$ cat src/rtl/przesuniecie_pkg.sv
// ============================================================================
// Module  : przesuniecie_pkg
// Brief   : Shared constants and core-to-register result type for the
//           arithmetic left-shift unit.
// Rev     : 1.0 - initial release
// ============================================================================
`default_nettype none

package przesuniecie_pkg;

    localparam int DEF_BITS = 32;
    localparam int SHAMT_W  = $clog2(DEF_BITS);

    // Result bundle is sized by DEF_BITS; retarget the width here.
    typedef struct packed {
        logic [DEF_BITS-1:0] result;
        logic                error;
        logic                overflow;
    } shift_res_t;

endpackage

`default_nettype wire

$ cat src/rtl/przesuniecie_core.sv
// ============================================================================
// Module  : przesuniecie_core
// Brief   : Combinational signed left shift with error/overflow flags and
//           optional saturation (enabled by PRZESUNIECIE_SAT_EN).
// Rev     : 1.0 - initial release
// ============================================================================
`default_nettype none

module przesuniecie_core
    import przesuniecie_pkg::*;
#(
    parameter int BITS = DEF_BITS
) (
    input  logic [BITS-1:0] arg_a_i,
    input  logic [BITS-1:0] arg_b_i,
    output shift_res_t      res_o
);

    localparam int C_SHAMT_W = (BITS > 1) ? $clog2(BITS) : 1;

    logic                 w_neg;
    logic                 w_big;
    logic [C_SHAMT_W-1:0] w_shamt;
    logic [BITS-1:0]      w_shl;
    logic [BITS-1:0]      w_back;

    assign w_neg   = arg_b_i[BITS-1];
    // Range check on the full shift amount, not just its low bits.
    assign w_big   = ({1'b0, arg_b_i} >= (BITS+1)'(BITS));
    assign w_shamt = arg_b_i[C_SHAMT_W-1:0];
    assign w_shl   = arg_a_i << w_shamt;
    assign w_back  = $signed(w_shl) >>> w_shamt;

    always_comb begin
        res_o = '0;
        if (w_neg) begin
            res_o.error = 1'b1;
        end else if (w_big) begin
            res_o.overflow = |arg_a_i;
        end else begin
            res_o.result   = w_shl;
            res_o.overflow = (w_back != arg_a_i);
        end
`ifdef PRZESUNIECIE_SAT_EN
        if (res_o.overflow) begin
            res_o.result = arg_a_i[BITS-1] ? {1'b1, {(BITS-1){1'b0}}}
                                           : {1'b0, {(BITS-1){1'b1}}};
        end
`endif
    end

endmodule

`default_nettype wire

$ cat src/rtl/przesuniecie_arytmetyczne.sv
// ============================================================================
// Module  : przesuniecie_arytmetyczne
// Brief   : Registered arithmetic left shift (latency 1), o_result = A <<< B.
//           Define PRZESUNIECIE_SAT_EN to saturate on overflow.
// Rev     : 1.0 - initial release
// ============================================================================
`default_nettype none

module przesuniecie_arytmetyczne
    import przesuniecie_pkg::*;
#(
    parameter int BITS = DEF_BITS
) (
    input  logic            i_clk,
    input  logic            i_rst_n,
    input  logic [BITS-1:0] i_arg_A,
    input  logic [BITS-1:0] i_arg_B,
    output logic [BITS-1:0] o_result,
    output logic            o_error,
    output logic            o_overflow
);

    shift_res_t res_d;
    shift_res_t res_q;

    przesuniecie_core #(
        .BITS    (BITS)
    ) u_core (
        .arg_a_i (i_arg_A),
        .arg_b_i (i_arg_B),
        .res_o   (res_d)
    );

    always_ff @(posedge i_clk or negedge i_rst_n) begin
        if (!i_rst_n) begin
            res_q <= '0;
        end else begin
            res_q <= res_d;
        end
    end

    assign o_result   = res_q.result;
    assign o_error    = res_q.error;
    assign o_overflow = res_q.overflow;

endmodule

`default_nettype wire

$ cat config.mk
export PLATFORM = asap7
export DESIGN_NAME = przesuniecie_arytmetyczne
export DESIGN_NICKNAME = d
export VERILOG_FILES = /design/src/rtl/przesuniecie_pkg.sv /design/src/rtl/przesuniecie_core.sv /design/src/rtl/przesuniecie_arytmetyczne.sv
export SDC_FILE = /design/constraint.sdc
export NUM_CORES = 1
export LEC_CHECK = 0
export ABC_AREA = 1
export BUFFER_PORTS_ARGS = -buffer_cell BUFx3_ASAP7_75t_R
export CORE_ASPECT_RATIO = 0.8
export CORE_UTILIZATION = 50
export CORNER = TC
export CTS_CLUSTER_SIZE = 10
export DETAILED_ROUTE_END_ITERATION = 10
export MAX_ROUTING_LAYER = M5
export PLACE_DENSITY = 0.71
export SLEW_MARGIN = 15
export SYNTH_ARGS = -nofsm -noshare
export SYNTH_HDL_FRONTEND = slang
export SYNTH_SLANG_ARGS = --single-unit
$ cat constraint.sdc
# times in ps, capacitances in fF
create_clock -name i_clk -period 490 [get_ports i_clk]
set_input_delay 24.5 -clock i_clk [delete_from_list [all_inputs] [get_ports i_clk]]
set_output_delay 24.5 -clock i_clk [all_outputs]
set_load 5 [all_outputs]
==> results.cfg <==
[clock_tree]
cts_htree_levels = 2
cts_setup_buffers = 0
clk_pin_slew_ps = 24
cts_made_buffers = 5
postCtsHoldBufs = 4
ctsResizeCount = 0
cts.path.max_buffers = 2
clock-root-buffer = BUFx4
cts.sinks = 34
cts_tree = done

[placement]
pre_cts_ws_ps = -3.78
dp_cells = 1631
io_buffers = 99
dp_hpwl_um = 3690
place_congestion = 0.761

[pwr]
internal_power_mw = 0.195
switching_share = 0.583
p_per_area_nw_per_um2 = 2830
combinationalPowerShare = 0.793
clockPowerShare = 0.111
max-vdd-ir-drop_uv = 1540
power.leakage_nw = 136
p_switching_mw = 0.273
seqPwrFrac = 0.097

[global_route]
overflow = 0
track_usage = 0.191
grt_max_degree = 72
first_global_vias = 11700
grt_pass1_wl_um = 6620

[worst_hold_path]
min_path_type = primary input to flop
hold_start = i_arg_B[31]
min_to = o_error$_DFF_PN0_
holdPathStages = 3

[critical_path]
cp.required_ps = 529
critPathMaxStageDelay_ps = 59
critPathCaptureType = flop
crit_path_max_fanout = 71
path_cells = BUFx4 > BUFx24 > BUFx3 > OAI21x1 > AOI21x1 > OAI21x1 > AOI21x1 > OAI21x1 > AOI21x1 > OAI21x1 > AOI21x1 > NOR2x1 > INVx1 > OAI21x1 > NAND2x1 > NAND2x1 > NOR2x1 > NAND2x1 > NOR2x1 > AOI21x1
critPathBufInv = 4
cpMaxStageDelayCell = BUFx3
worstPathArrival_ps = 492
path_class = primary input to flop
start_kind = primary input
cpLargestDelayFamily = compound AO/OA/AOI/OAI gates

[finish]
diodes = 0
utilization = 0.576
drive_above_1_share = 0.212
syn_to_final_growth_pct = 14.3
layout.cells.non_filler = 1643
fin_nets = 1596

[die]
initial_core_util = 0.504
top_level_ports = 100
dieArea_um2 = 361
die_y_um = 17.2
coreArea_um2 = 287
num_rows = 56
dieWidth_um = 21.0

[synthesis]
syn_area_per_cell_um2 = 0.108
yosys_warnings = 1
synth-seq-area-share = 0.0892
synth_top_area_cell = AOI21x1
ys_seq_elements = 34
synthesis.area_um2 = 144
ys_types = 30
syn_inst = 1334
synth_top_area_frac = 0.271
synth.area.top_cells = AOI21x1 27%, OAI21x1 26%, DFFASRHQNx1 8.9%

[timing]
setup_ws_ps = 37.2
fin_crit_ps = 453
setup_tns_ps = 0
worstMarginPinSlew_ps = 141
hold_viol = 0
max_freq_mhz = 2210
finalSetupViolations = 0
drv_slew = 0
fin_crit_sh = 0.924
grt_setup_unrepaired = no
relSlewSlack = 0.559

[status]
run_status = complete, no violations

[drt]
drt_iter0_markers = 185
drcViolationCount = 0
first_pass_iters = 4
routedWlPerCell_um = 2.65
ant_nets = 0
drt_wl_total_um = 4360
routed_via_density = 7.96
vias = 13100

[flow_run]
cap_violations = 0
[layout make-up]
type | instances | area (µm²)
tap | 112 | 3.27
multi-input combinational | 1043 | 115
clock inverter | 3 | 0.248
clock buffer | 5 | 0.510
timing repair buffer | 259 | 24.9
sequential | 34 | 12.9
inverter | 153 | 6.95
tie | 34 | 1.49
fill | 1584 | 121
[worst min-delay path: cells and delay by family]
kind / cells / cell delay (ps)
buf+inv: 3 / 52
[power by group through the flow]
stage	combinational [mW]	clock, mW	sequential [mW]
after floorplan	0.285	0	0.0467
after global placement	0.362	0	0.0467
after detailed placement	0.366	0	0.0467
after CTS	0.367	0.0530	0.0452
after global routing	0.384	0.0559	0.0452
final	0.371	0.0519	0.0452
[worst max-delay path by stage]
stage | cells after the start | slack, ps | to | from
after floorplan | 20 | 55 | o_overflow$_DFF_PN0_ | i_arg_B[1]
after global placement | 22 | 4 | o_overflow$_DFF_PN0_ | i_arg_B[0]
after detailed placement | 22 | -4 | o_overflow$_DFF_PN0_ | i_arg_B[0]
after CTS | 22 | 59 | o_overflow$_DFF_PN0_ | i_arg_B[0]
after global routing | 21 | 24 | o_overflow$_DFF_PN0_ | i_arg_B[1]
final | 20 | 37 | o_overflow$_DFF_PN0_ | i_arg_B[1]
[synthesized netlist by cell type (all sizes together)]
library cell and number:
NAND3 42, AND5 3, AOI21 336, NAND2 139, NOR2 99, OR2 2
NOR3 8, DFFASRHQN 34, OA21 19, AO21 22, XOR2 2, OR3 1
OAI21 317, INV 153, OR4 5, AND3 19, BUF 103, OA211 1
TIEHI 1, AND4 7, AND2 21
[through the flow]
stage	instance area, µm²	hold slack [ps]	power [mW]
global route	165	1.51	0.485
finish	165	2.53	0.468
CTS	165	2.08	0.465
global placement	164	31.9	0.409
floorplan	146	3.34	0.332
detailed placement	164	32.0	0.412
[logic make-up (layout without fill, tap and decap cells)]
family / after synthesis / in the layout / synth area share
flip-flops: 34 / 34 / 0.0892
XOR/XNOR: 2 / 2 / 0.00222
AND/OR/NAND/NOR: 346 / 346 / 0.239
buffers and inverters: 256 / 420 / 0.115
AO/OA/AOI/OAI: 695 / 695 / 0.555
other: 1 / 34 / 0.000303
[flip-flops by register name (all words and copies together), names as in the netlist]
name / cells
o_overflow: 1
o_error: 1
o_result: 32
[cells in the final DEF, fill, tap and decap left out, types with 3 or more instances in the layout]
master,synthesis,final
INVx1,147,145
DFFASRHQNx1,34,34
TIEHIx1,1,34
AOI21x1,336,336
NAND2x2,4,4
BUFx3,35,222
NOR3x1,8,8
AND4x1,7,7
AO21x1,22,22
INVx3,2,5
OA21x2,19,19
BUFx6f,9,25
OR4x1,5,5
OAI21x1,317,317
BUFx4,12,8
BUFx10,0,4
NOR2x1,99,99
AND5x1,3,3
NAND3x1,42,42
BUFx2,29,4
NAND2x1,135,135
AND3x1,19,19
AND2x2,20,20
[layer usage]
| metal | vias to the layer above | routed length (µm) | track usage |
|---|---|---|---|
| M7 | - | 0 | - |
| M6 | 0 | 0 | - |
| M5 | 0 | 55 | 0.0130 |
| M4 | 63 | 863 | 0.0718 |
| M3 | 1127 | 1970 | 0.268 |
| M2 | 6990 | 1480 | 0.365 |
| M1 | 4901 | - | - |
Power figures use the tool's default switching activity.
